$ cat config.mk
export PLATFORM = ihp-sg13g2
export DESIGN_NAME = tick_scheduler
export DESIGN_NICKNAME = d
export VERILOG_FILES = /design/src/rtl/tick_scheduler.sv
export SDC_FILE = /design/constraint.sdc
export NUM_CORES = 1
export LEC_CHECK = 0
export BUFFER_PORTS_ARGS = -buffer_cell sg13g2_buf_4
export CAP_MARGIN = 25
export CORE_MARGIN = 35
export CORE_UTILIZATION = 39
export CTS_CLUSTER_SIZE = 8
export DETAILED_ROUTE_END_ITERATION = 10
export HOLD_SLACK_MARGIN = 0.12
export PLACE_DENSITY = 0.63
export SLEW_MARGIN = 20
export SYNTH_ARGS = -nofsm -noshare
export SYNTH_HDL_FRONTEND = slang
export SYNTH_SLANG_ARGS = --single-unit
$ cat constraint.sdc
create_clock -name clock -period 1.6 [get_ports clock]
set_clock_uncertainty 0.2 [all_clocks]
set_input_delay 0.16 -clock clock [delete_from_list [all_inputs] [get_ports clock]]
set_output_delay 0.16 -clock clock [all_outputs]
set_load 0.05 [all_outputs]
$ cat src/rtl/tick_scheduler.sv
// -----------------------------------------------------------------------------
// tick_scheduler
//   One shared clock prescaler feeding NCH independent tick channels. Each
//   channel emits single-cycle enable pulses in the main clock domain at its
//   own programmable rate (a whole number of base ticks). No derived clocks.
//   Period updates go through a valid/ready request and are applied only on a
//   base-tick boundary (or at once while the prescaler is frozen), so a
//   channel never sees a partial or glitched period.
//
// Ports
//   clock       in   1    system clock, all logic on posedge
//   reset       in   1    synchronous, active-high
//   enable      in   1    1 = prescaler runs, 0 = prescaler frozen
//   ch_en       in   NCH  per-channel run enable
//   cfg_valid   in   1    config request
//   cfg_ready   out  1    request accepted when cfg_valid & cfg_ready
//   cfg_ch      in   CW   target channel (out-of-range index ignored, still acked)
//   cfg_period  in   PW   new period in base ticks (0 = channel silent)
//   cfg_ack     out  1    one-cycle pulse once the config has been applied
//   base_tick   out  1    one-cycle pulse per prescaler wrap
//   tick        out  NCH  per-channel one-cycle pulses
// -----------------------------------------------------------------------------
module tick_scheduler #(
  parameter int BASE_DIV   = 50000,
  parameter int NCH        = 4,
  parameter int PW         = 10,
  parameter int RST_PERIOD = 0,
  localparam int CW        = (NCH > 1) ? $clog2(NCH) : 1
) (
  input  logic            clock,
  input  logic            reset,
  input  logic            enable,
  input  logic [NCH-1:0]  ch_en,
  input  logic            cfg_valid,
  output logic            cfg_ready,
  input  logic [CW-1:0]   cfg_ch,
  input  logic [PW-1:0]   cfg_period,
  output logic            cfg_ack,
  output logic            base_tick,
  output logic [NCH-1:0]  tick
);

  localparam int DW = $clog2(BASE_DIV);

  typedef enum logic [1:0] {
    S_IDLE = 2'd0,
    S_PEND = 2'd1,
    S_ACK  = 2'd2
  } state_t;

  logic [DW-1:0]  r_pre;
  logic           r_base;
  logic           w_wrap;

  state_t         r_state;
  state_t         w_state_nxt;
  logic           w_latch;
  logic           w_apply;
  logic           r_ready;
  logic           r_ack;
  logic [CW-1:0]  r_lat_ch;
  logic [PW-1:0]  r_lat_per;
  logic [NCH-1:0] w_sel;

  logic [PW-1:0]  r_period [NCH];
  logic [PW-1:0]  r_cnt    [NCH];
  logic [NCH-1:0] r_tick;

  // Prescaler wrap edge: the only edge on which channels are evaluated.
  assign w_wrap = enable && (r_pre == DW'(BASE_DIV - 1));

  // Prescaler counter and registered base_tick pulse.
  always_ff @(posedge clock) begin
    if (reset) begin
      r_pre  <= '0;
      r_base <= 1'b0;
    end else if (enable) begin
      r_base <= w_wrap;
      r_pre  <= w_wrap ? DW'(0) : (r_pre + DW'(1));
    end else begin
      r_base <= 1'b0;
    end
  end

  // Config FSM next-state logic; ready/ack are registered from the next state.
  always_comb begin
    w_state_nxt = r_state;
    w_latch     = 1'b0;
    w_apply     = 1'b0;
    case (r_state)
      S_IDLE: begin
        if (cfg_valid) begin
          w_latch     = 1'b1;
          w_state_nxt = S_PEND;
        end else begin
          w_state_nxt = S_IDLE;
        end
      end
      S_PEND: begin
        // A frozen prescaler would never wrap, so apply straight away then.
        if (w_wrap || !enable) begin
          w_apply     = 1'b1;
          w_state_nxt = S_ACK;
        end else begin
          w_state_nxt = S_PEND;
        end
      end
      S_ACK:   w_state_nxt = S_IDLE;
      default: w_state_nxt = S_IDLE;
    endcase
  end

  // Config FSM state, handshake outputs and latched request.
  always_ff @(posedge clock) begin
    if (reset) begin
      r_state   <= S_IDLE;
      r_ready   <= 1'b1;
      r_ack     <= 1'b0;
      r_lat_ch  <= '0;
      r_lat_per <= '0;
    end else begin
      r_state <= w_state_nxt;
      r_ready <= (w_state_nxt == S_IDLE);
      r_ack   <= (w_state_nxt == S_ACK);
      if (w_latch) begin
        r_lat_ch  <= cfg_ch;
        r_lat_per <= cfg_period;
      end
    end
  end

  // Channel targeted by an apply this cycle; an out-of-range index matches none.
  always_comb begin
    w_sel = '0;
    for (int i = 0; i < NCH; i++) begin
      if (w_apply && (r_lat_ch == CW'(i))) begin
        w_sel[i] = 1'b1;
      end else begin
        w_sel[i] = 1'b0;
      end
    end
  end

  // Per-channel period registers, counters and tick pulses.
  always_ff @(posedge clock) begin
    for (int i = 0; i < NCH; i++) begin
      if (reset) begin
        r_period[i] <= PW'(RST_PERIOD);
        r_cnt[i]    <= '0;
        r_tick[i]   <= 1'b0;
      end else begin
        r_tick[i] <= 1'b0;
        if (w_sel[i]) begin
          // New period counts from this edge; no tick here.
          r_period[i] <= r_lat_per;
          r_cnt[i]    <= '0;
        end else if (w_wrap) begin
          if (!ch_en[i] || (r_period[i] == PW'(0))) begin
            r_cnt[i] <= '0;
          end else if (r_cnt[i] == (r_period[i] - PW'(1))) begin
            r_cnt[i]  <= '0;
            r_tick[i] <= 1'b1;
          end else begin
            r_cnt[i] <= r_cnt[i] + PW'(1);
          end
        end
      end
    end
  end

  assign base_tick = r_base;
  assign tick      = r_tick;
  assign cfg_ready = r_ready;
  assign cfg_ack   = r_ack;

endmodule

After elaboration in Yosys (flattened, before gate mapping)
Memories as Yosys holds them, arrays and structs flattened.
Index checks and enable logic that the tools add are counted.
{ "word_totals": {"latch_bits": 0, "memories": 2, "romBits": 0, "elab_cells": 187, "ff_bits": 37, "mem_bits_rw": 80, "inputBits": 20, "out_inout_bits": 7} }
{ "mem_list": {"columns": ["name", "words", "word_bits", "read_ports", "rd_clocked_by_memory_dff", "wr", "line", "rtl"], "rows": [
  ["r_cnt", 4, 10, 4, 0, 4, "66", "logic [PW-1:0] r_cnt [NCH];"],
  ["r_period", 4, 10, 4, 0, 4, "65", "logic [PW-1:0] r_period [NCH];"]
]} }
{ "classes": {"n_shift": 0, "bitwise_logic": 21, "n_mux": 114, "n_addsub": 9, "div_mod_pow": 0, "n_mul": 0, "reduce_logical": 23, "magnitude_cmp": 0, "n_eq_ne": 10} }
{ "op_table": {"columns": ["cell", "n"], "rows": [
  ["10-bit 2-to-1 mux", 20],
  ["1-bit 2-to-1 mux", 91],
  ["10-bit by 1-bit adder with 10-bit output (second input constant)", 4],
  ["10-bit == test", 4],
  ["10-bit zero test", 4],
  ["10-bit by 1-bit subtractor with 10-bit output (second input constant)", 4],
  ["1-bit bitwise OR", 20],
  ["16-bit by 1-bit adder with 16-bit output (second input constant)", 1],
  ["16-bit == test (second input constant)", 1],
  ["16-bit 2-to-1 mux", 1],
  ["2-bit == test (second input constant)", 3],
  ["2-bit zero test", 3],
  ["1-bit logical AND", 5],
  ["1-bit zero test", 5],
  ["1-bit logical OR", 5],
  ["2-bit by 1-bit == test with 1-bit output (second input constant)", 2],
  ["2-bit case mux with 2 select lines", 1],
  ["2-bit 2-to-1 mux", 1],
  ["2-bit OR reduction", 1],
  ["1-bit inverter", 1]
]} }

Depth between registers and ports, before layout
Gate-level depths: netlist of the first run.
{ "logic_depth": {"word_depth": 14, "depth_mapped": 10, "ltp_nobuf": 7} }

Worst setup path before layout of the first run
Ideal clock, no wire load.
{ "synth_path": {"kind": "register to register", "start": "register r_state[1]", "end": "memory r_cnt[2][9]", "setup_time_ps": 131, "required_ps": 1269, "stages_incl_launch_ff": 10, "n_path_buf": 2, "setup_slack_ps": -125, "synth_period_minus_slack_ps": 1725, "arrival_ps": 1394, "path_cell_list": "dfrbpq_1 -> nand2b_1 -> buf_1 -> nor2_1 -> a221oi_1 -> buf_2 -> nor4_2 -> nand4_1 -> xor2_1 -> nor3_1"} }
{ "synth_rtl": {"columns": ["item", "line", "rtl"], "rows": [
  ["start, declared", "55", "state_t r_state;"],
  ["start signal, assigned", "122", "r_state <= w_state_nxt;"],
  ["end, declared", "66", null]
]} }

==> impl_results.md, run 1 <==
- Routed Metal4 length: 756 um
- Main flop type after synthesis: dfrbpq_1
- Hold crit path type: input port to register
- Synth top area share: 47.6%
- CP Buf/Inv Count: 2
- Critical path class: register to register
- RSZ-0062 raised after global routing: yes
- Worst slew margin: 90.2%
- Sequential area share after synthesis: 47.6%
- Syn_area_per_cell: 15.6 um2
- DR vias: 5996
- Least-Margin Pin Slew: 0.246 ns
- Min Clock Period, post-route: 1.68 ns
- Post-route ant nets: 0
- Max Root-Sink Buffers: 3
- Top delay family on crit path: simple AND/OR/NAND/NOR gates
- Crit path largest cell delay: 0.21 ns
- Die Y: 245 um
- Most area-consuming cells after synthesis: dfrbpq_1 (48%), nand2_1 (4.5%), a22oi_1 (4.3%), xnor2_1 (3.5%), inv_1 (3.5%)
- WL/cell: 20.9 um
- Cell taking the most area after synthesis: dfrbpq_1
- Post-route cell area: 16700 um2
- Hpwl dp: 16500 um
- Clk sinks: 116
- Inserted Clock Buffers: 49
- Syn Std Cell Area: 11900 um2
- Max-fanout violation count: 1
- Final period utilization: 105%
- Total track usage: 5.03%
- Initial Util: 40.2%
- Top Metal Used: Metal4
- Routability cong.: 0.480
- Most used cell along the critical path: buf_2
- Root Buffer: buf_8
- Post-synth top cells: dfrbpq_1 (116), inv_1 (76), nand2_1 (74), nor2_1 (52), a22oi_1 (47)
- Pre-Repair DR Iteration Count: 4
- Area of placed instances: 13800 um2
- Core Rows: 45
- Total grt overflow: 0
- Final Total Pwr: 8480 uW
- Crit path capture type: register
- Outcome: finished with violations
- Die area: 60000 um2
- Final WL: 23300 um
- Max-cap violation count: 0
- Clock slew at reported path FFs: 0.02 ns
- WL Metal3: 9760 um
- N_diodes: 0
- Num ports: 27
- Maximum vdd drop: 12.0 mV
- Type of origin of the critical path: register
- Leak pwr: 0.925 uW
- Number of global-route vias before repair: 6137
- PD cells: 508 nW/um2
- Yosys reg bits: 116
- DRC Markers: 0
- Hold Vio Cnt, Final: 0
- CP cell instances: nand4_1 > nor3_2 > buf_2 > a221oi_1 > nor4_2 > buf_2 > nand2_2 > xor2_1 > nor3_1
- Largest net degree at the start of global routing: 17
- Mapped Cells: 765
- Yosys warns: 1
- Data arrival, critical path: 1.71 ns
- Die span in x: 245 um
- Final Max Tran Viols: 0
- Tap Cells: 0
- Port bufs: 26
- Worst Path Required: 1.63 ns
- CP max stage cell: nor4_2
- P&R area growth vs syn: 39.7%
- CP max FO: 4
- Failing checks: fanout limit, setup timing
- Antenna violations before repair: 0
- Fillers: 1623
- # H-tree levels: 5
- Layout cell share with drive strength beyond 1: 17.0%
- Iter 0 DRT Violations: 221
- Yosys cell types: 34
- First-pass GRT wire length: 36900 um
- Final hold slack: 0.0762 ns
- Later-pin clock latency in the skew report: 0.36 ns
- Via-to-Cell Ratio: 5.37
- Layout Nets: 1125
- Peak Freq: 596 MHz
- Most numerous cell in the Yosys netlist: dfrbpq_1
- Metal2 Wirelength: 12800 um
- Fin worst setup slack: -0.0787 ns
- Pre-CTS WS: -0.117 ns
- Final setup viols: 41
- Core area: 29700 um2
- CTS tree: done
[worst paths after layout]
| path | from | endpoint | slack, ns | depth (start not counted) |
|---|---|---|---|---|
| min reg2reg | r_state[0] | r_state[0] | 0.13 | 1 |
| max | r_pre[0] | r_cnt[2][7] | -0.08 | 9 |
| max reg2reg | r_pre[0] | r_cnt[2][7] | -0.08 | 9 |
| min | enable | tick[3] | 0.08 | 7 |
[cell type report]
| type | instances | area (um2) | area share (%) |
|---|---|---|---|
| repair buffers | 224 | 2450 | 14.7 |
| tie cells | 116 | 842 | 5.05 |
| clock buffers | 50 | 1510 | 9.06 |
| inverters | 76 | 414 | 2.48 |
| flip-flops and latches | 116 | 5700 | 34.2 |
| multi-input cells | 522 | 5700 | 34.2 |
| clock inverters | 12 | 65.3 | 0.392 |
[cell families (layout without fill, tap and decap cells)]
kind of cell,after synthesis,in the layout,share of synthesized area [%]
muxes,9,9,1.37
buffers and inverters,126,362,7.33
other,1,116,0.0608
DFF,116,116,47.6
AOI/OAI and AO/OA,155,155,13.6
and+or+nand+nor,305,305,23.5
xor gates and xnor gates,53,53,6.44
[cells in the final DEF, fill, tap and decap left out, types with 10 or more instances in the layout]
cell,count
buf_2,23
a21o_1,17
nor3_2,14
xnor2_1,29
nor2_1,45
nor2b_1,12
a221oi_1,10
inv_1,88
xor2_1,24
a22oi_1,47
nand2_1,69
a21oi_2,24
nand3_1,32
dfrbpq_1,108
nor4_1,10
buf_8,49
nand3b_1,11
buf_16,16
tiehi,116
nand4_1,18
a21oi_1,19
buf_4,31
or2_1,10
nor3_1,18
buf_1,122
dlygate4sd3_1,33
or4_1,10
o21ai_1,36
[tightest hold or removal path, stage by stage]
cell	delay, ns
buf_4	0.06
nand3_1	0.05
nor4_2	0.05
nand2_2	0.06
or4_1	0.11
buf_1	0.08
nor2_1	0.03
[power breakdown]
group | internal, uW | switching [uW]
combinational | 148 | 163
clock | 2990 | 1180
sequential | 3970 | 33.0
total | 7110 | 1370
[flip-flops by register name, summed over array words and instances, names as in the netlist]
| signal | cells |
|---|---|
| base_tick | 1 |
| r_period | 40 |
| r_state | 2 |
| r_pre | 16 |
| cfg_ready | 1 |
| r_cnt | 40 |
| tick | 4 |
| r_lat_ch | 2 |
| r_lat_per | 10 |
[routing by layer]
layer,vias up,track usage (%)
Metal5,-,0
Metal2,2577,12.4
Metal1,3317,-
Metal4,0,0
Metal3,102,8.17
[stage by stage]
stage	TNS (ns)	instances	util, %
2_1_floorplan	-0.0139	880	-
3_3_place_gp	-2.28	993	46.6
3_5_place_dp	-4.24	993	46.6
4_1_cts	-1.18	1103	54.8
5_1_grt	-7.43	1116	56.1
6_report	-1.18	1116	56.1
[timing repair]
action                     CTS  global route
setup endpoints to repair   76            85
gates resized for setup     45            56
setup buffers               16            16
hold endpoints to repair    78             4
pin swaps                   27            51
hold buffers                32             2
Note: power is estimated with default switching activity, not from simulation.
==> run 2: changes to the inputs <==
--- a/config.mk
+++ b/config.mk
@@ -12,7 +12,8 @@
 export CTS_CLUSTER_SIZE = 8
 export DETAILED_ROUTE_END_ITERATION = 10
 export HOLD_SLACK_MARGIN = 0.12
-export PLACE_DENSITY = 0.63
+export PLACE_DENSITY = 0.61
+export SKIP_LAST_GASP = 1
 export SLEW_MARGIN = 20
 export SYNTH_ARGS = -nofsm -noshare
 export SYNTH_HDL_FRONTEND = slang
==> constraint.sdc (replaced) <==
create_clock -name clock -period 1.85 [get_ports clock]
set_clock_uncertainty 0.2 [all_clocks]
set_input_delay 0.185 -clock clock [delete_from_list [all_inputs] [get_ports clock]]
set_output_delay 0.185 -clock clock [all_outputs]
set_load 0.05 [all_outputs]
==> impl_results.md, run 2 (same netlist as run 1, synthesis figures left out) <==
- Hpwl dp: 15900 um
- Total grt overflow: 0
- Leak pwr: 0.974 uW
- Min Clock Period, post-route: 1.76 ns
- Total track usage: 4.91%
- Worst Path Required: 1.90 ns
- Number of global-route vias before repair: 5808
- Metal2 Wirelength: 12100 um
- Area of placed instances: 13200 um2
- Most used cell along the critical path: or4_1
- Final Max Tran Viols: 0
- Type of origin of the critical path: register
- Num ports: 27
- N_diodes: 0
- Final hold slack: 0.138 ns
- Most frequent cells in the layout: tiehi (116), dfrbpq_1 (114), inv_1 (88)
- Largest regs: r_cnt (40), r_period (40), r_pre (16)
- Initial Util: 40.2%
- Fin worst setup slack: 0.0925 ns
- Via-to-Cell Ratio: 5.52
- Commonest non-fill, non-tap cell in the layout: tiehi
- Core area: 29700 um2
- CP Buf/Inv Count: 1
- Die Y: 245 um
- Antenna violations before repair: 0
- Max Root-Sink Buffers: 3
- Peak Freq: 569 MHz
- Hold Vio Cnt, Final: 0
- Die area: 60000 um2
- Tap Cells: 0
- Pre-Repair DR Iteration Count: 5
- Worst slew margin: 90.1%
- Outcome: finished with violations
- Clock slew at reported path FFs: 0.02 ns
- Post-route cell area: 15600 um2
- Fin util: 52.3%
- CTS tree: done
- CP max stage cell: or4_1
- PD cells: 469 nW/um2
- P&R area growth vs syn: 30.3%
- Final period utilization: 95.0%
- Routed Metal4 length: 410 um
- Final setup viols: 0
- Root Buffer: buf_8
- First-pass GRT wire length: 35600 um
- RSZ-0062 raised after global routing: no
- Maximum vdd drop: 12.7 mV
- Failing checks: fanout limit
- Layout cell share with drive strength beyond 1: 10.6%
- DR vias: 5700
- Post-route ant nets: 0
- Inserted Clock Buffers: 49
- Die span in x: 245 um
- Iter 0 DRT Violations: 237
- Later-pin clock latency in the skew report: 0.37 ns
- WL Metal3: 9630 um
- Routability cong.: 0.482
- Crit path capture type: register
- WL/cell: 21.5 um
- Top Metal Used: Metal4
- Least-Margin Pin Slew: 0.248 ns
- Port bufs: 26
- Sum Neg Setup Slack: 0 ns
- Crit path largest cell delay: 0.31 ns
- Top delay family on crit path: simple AND/OR/NAND/NOR gates
- Final WL: 22200 um
- Core Rows: 45
- CP max FO: 7
- CP cell instances: or4_1 > or3_1 > nor4_1 > or4_1 > a21oi_2 > buf_1 > a21o_1 > mux2_1
- Layout Nets: 1043
- Clk sinks: 116
- Max-fanout violation count: 1
- Largest net degree at the start of global routing: 17
- # H-tree levels: 5
- Critical path class: register to register
- Data arrival, critical path: 1.81 ns
- Pre-CTS WS: -0.0221 ns
- DRC Markers: 0
- Max-cap violation count: 0
- Hold crit path type: register to register
run 2: cell count changes in the layout (fill, tap and decap cells not counted), sizes merged:
cell | before | now
dlygate4sd3 | 33 | 36
buf | 241 | 155
run 2: per-layer routing:
layer	global-route usage, %	vias to the layer above
Metal1	-	3150
Metal2	12.0	2472
Metal3	8.03	78
Metal4	0.00702	0
Metal5	0	-
run 2: layout make-up:
type	instances	area (um2)
inverter	76	414
timing repair buffer	142	1640
multi-input combinational	522	5410
fill	1694	14200
clock buffer	49	1500
sequential	116	5690
clock inverter	12	65.3
tie	116	842
run 2: where the power goes:
group          switching [uW]  total (uW)  internal [uW]
sequential               28.5        3460           3430
clock                    1020        3600           2580
combinational             129         238            109
total                    1180        7300           6120
run 2: worst reg2reg max path, stage delays in order, from the launching register on:
cell      delay (ns)
dfrbpq_1        0.18
or4_1           0.31
or3_1           0.19
nor4_1          0.17
or4_1           0.19
a21oi_2         0.08
buf_1           0.10
a21o_1          0.11
mux2_1          0.11
run 2: through the flow:
| stage | std cells | power [uW] |
|---|---|---|
| final | 1033 | 7300 |
| after global routing | 1033 | 7520 |
| after CTS | 1018 | 7340 |
| after floorplan | 880 | 3590 |
| after global placement | 921 | 3670 |
| after detailed placement | 921 | 3670 |
run 2: final timing paths:
check / from / to / slack, ns / depth (start not counted)
max: r_period[0][1] / r_cnt[0][6] / 0.09 / 8
min: r_cnt[0][4] / r_cnt[0][4] / 0.14 / 2
max reg2reg: r_period[0][1] / r_cnt[0][6] / 0.09 / 8
min reg2reg: r_cnt[0][4] / r_cnt[0][4] / 0.14 / 2
run 2: what timing repair did:
item                                   4_1_cts  5_1_grt
hold buffers                                36        0
setup buffers                                0       15
resized for setup                            2       13
pin swaps                                    0       10
setup endpoints to repair                   10       57
endpoints found under the hold margin       55        0
==> run 3: changes to the inputs <==
--- a/config.mk
+++ b/config.mk
@@ -5,12 +5,14 @@
 export SDC_FILE = /design/constraint.sdc
 export NUM_CORES = 1
 export LEC_CHECK = 0
+export ABC_AREA = 0
 export BUFFER_PORTS_ARGS = -buffer_cell sg13g2_buf_4
 export CAP_MARGIN = 25
 export CORE_MARGIN = 35
 export CORE_UTILIZATION = 39
 export CTS_CLUSTER_SIZE = 8
 export DETAILED_ROUTE_END_ITERATION = 10
+export GPL_ROUTABILITY_DRIVEN = 0
 export HOLD_SLACK_MARGIN = 0.12
 export PLACE_DENSITY = 0.61
 export SKIP_LAST_GASP = 1
==> constraint.sdc (replaced) <==
create_clock -name clock -period 2.1 [get_ports clock]
set_clock_uncertainty 0.2 [all_clocks]
set_input_delay 0.21 -clock clock [delete_from_list [all_inputs] [get_ports clock]]
set_output_delay 0.21 -clock clock [all_outputs]
set_load 0.05 [all_outputs]
==> impl_results.md, run 3 (same netlist as run 1, synthesis figures left out) <==
- Iter 0 DRT Violations: 170
- CP max FO: 8
- Maximum vdd drop: 7.30 mV
- CP Launch Point: enable
- Final period utilization: 93.8%
- Leak pwr: 0.999 uW
- Port bufs: 26
- Number of global-route vias before repair: 5735
- Tap Cells: 0
- Critical path class: input port to register
- Worst Path Required: 2.14 ns
- Hpwl dp: 15300 um
- Die span in x: 245 um
- Via-to-Cell Ratio: 5.63
- Final hold slack: 0.119 ns
- WL Metal3: 9560 um
- Fin util: 51.1%
- N_diodes: 0
- Peak Freq: 508 MHz
- R2R cell count: 9
- Most frequent cells in the layout: dfrbpq_1 (116), tiehi (116), inv_1 (88)
- Min Clock Period, post-route: 1.97 ns
- Hold crit path type: register to register
- FF-to-FF Start: r_pre[10]
- Core area: 29700 um2
- Initial Util: 40.2%
- Max-fanout violation count: 1
- Final WL: 21700 um
- Top Metal Used: Metal4
- Largest regs: r_cnt (40), r_period (40), r_pre (16)
- Failing checks: fanout limit
- Layout cell share with drive strength beyond 1: 9.07%
- Pre-Repair DR Iteration Count: 4
- Later-pin clock latency in the skew report: 0.37 ns
- Outcome: finished with violations
- Core Rows: 45
- Hold_sp: r_state[0]
- Largest net degree at the start of global routing: 17
- Clock slew at reported path FFs: 0.02 ns
- Max Root-Sink Buffers: 3
- Antenna violations before repair: 0
- RSZ-0062 raised after global routing: yes
- Worst slew margin: 84.2%
- Final setup viols: 0
- Crit path capture type: register
- PD cells: 424 nW/um2
- CTS tree: done
- Metal2 Wirelength: 11600 um
- Area of placed instances: 12900 um2
- Max-cap violation count: 0
- Total track usage: 4.80%
- Root Buffer: buf_8
- Non-Filler Instances: 992
- WL/cell: 21.9 um
- Die area: 60000 um2
- Placed cell count: 889
- Least-Margin Pin Slew: 0.396 ns
- Hold Vio Cnt, Final: 0
- First-pass GRT wire length: 34600 um
- Inserted Clock Buffers: 49
- Layout Nets: 1002
- Post-route cell area: 15200 um2
- Post-route ant nets: 0
- Final Max Tran Viols: 0
- Die Y: 245 um
- Hold path depth: 1
- Num ports: 27
- # H-tree levels: 5
- DR vias: 5587
- Data arrival, critical path: 2.01 ns
- DRC Markers: 0
- Total grt overflow: 0
- Pre-CTS WS: 0.145 ns
- Clk sinks: 116
- Type of origin of the critical path: input port
- Fin worst setup slack: 0.131 ns
- P&R area growth vs syn: 27.2%
- Routed Metal4 length: 544 um
- Fillers: 1675
run 3: changes by cell type in the layout (fill, tap and decap cells not counted), moves of 2 or more:
cell / previous run / this run
a21oi_1: 38 / 40
buf_4: 29 / 27
a21oi_2: 5 / 3
dfrbpq_1: 114 / 116
nor3_1: 29 / 31
nor3_2: 3 / 1
buf_2: 11 / 5
buf_1: 63 / 30
buf_8: 36 / 33
dlygate4sd3_1: 36 / 39
dfrbpq_2: 2 / 0
run 3: routing by layer:
layer	track usage [%]	vias to the layer above
Metal2	11.4	2457
Metal4	0.0421	0
Metal1	-	3064
Metal3	8.04	66
Metal5	0	-
run 3: worst max-delay path: stages:
cell and delay, ns:
dlygate4sd3_1 0.35, buf_4 0.10, nand3_1 0.09, nor4_2 0.24, nand2_1 0.18, buf_1 0.19, a21oi_1 0.14, a21oi_1 0.14
buf_1 0.18, a22oi_1 0.14, inv_1 0.07
run 3: cell type report:
| type | count | area, um2 | share of cell area (%) |
|---|---|---|---|
| Sequential cell | 116 | 5680 | 37.4 |
| Clock buffer | 49 | 1500 | 9.91 |
| Timing Repair Buffer | 101 | 1290 | 8.51 |
| Multi-Input combinational cell | 522 | 5390 | 35.5 |
| Tie cell | 116 | 842 | 5.54 |
| Clock inverter | 12 | 65.3 | 0.430 |
| Inverter | 76 | 414 | 2.72 |
run 3: worst paths after layout:
kind                                  endpoint  slack (ns)
worst min-delay path                r_state[0]        0.12
worst max register to register  r_period[0][1]        0.15
worst max-delay path            r_period[0][1]        0.13
worst min register to register      r_state[0]        0.12
run 3: what timing repair did:
action,in CTS,in global routing
endpoints found under the hold margin,72,0
setup buffers,0,3
endpoints found under the setup margin,0,7
gates resized for setup,0,1
hold buffers,39,0
run 3: where the power goes:
group	total (uW)	switching, uW	internal, uW
registers	3050	26.6	3030
logic	203	110	92.9
clock network	3180	907	2270
run 3: per-stage QoR:
step | TNS [ns] | total power (uW)
detailed placement | 0 | 3230
global placement | 0 | 3230
finish | 0 | 6430
CTS | 0 | 6470
global route | -0.0314 | 6630
floorplan | 0 | 3170
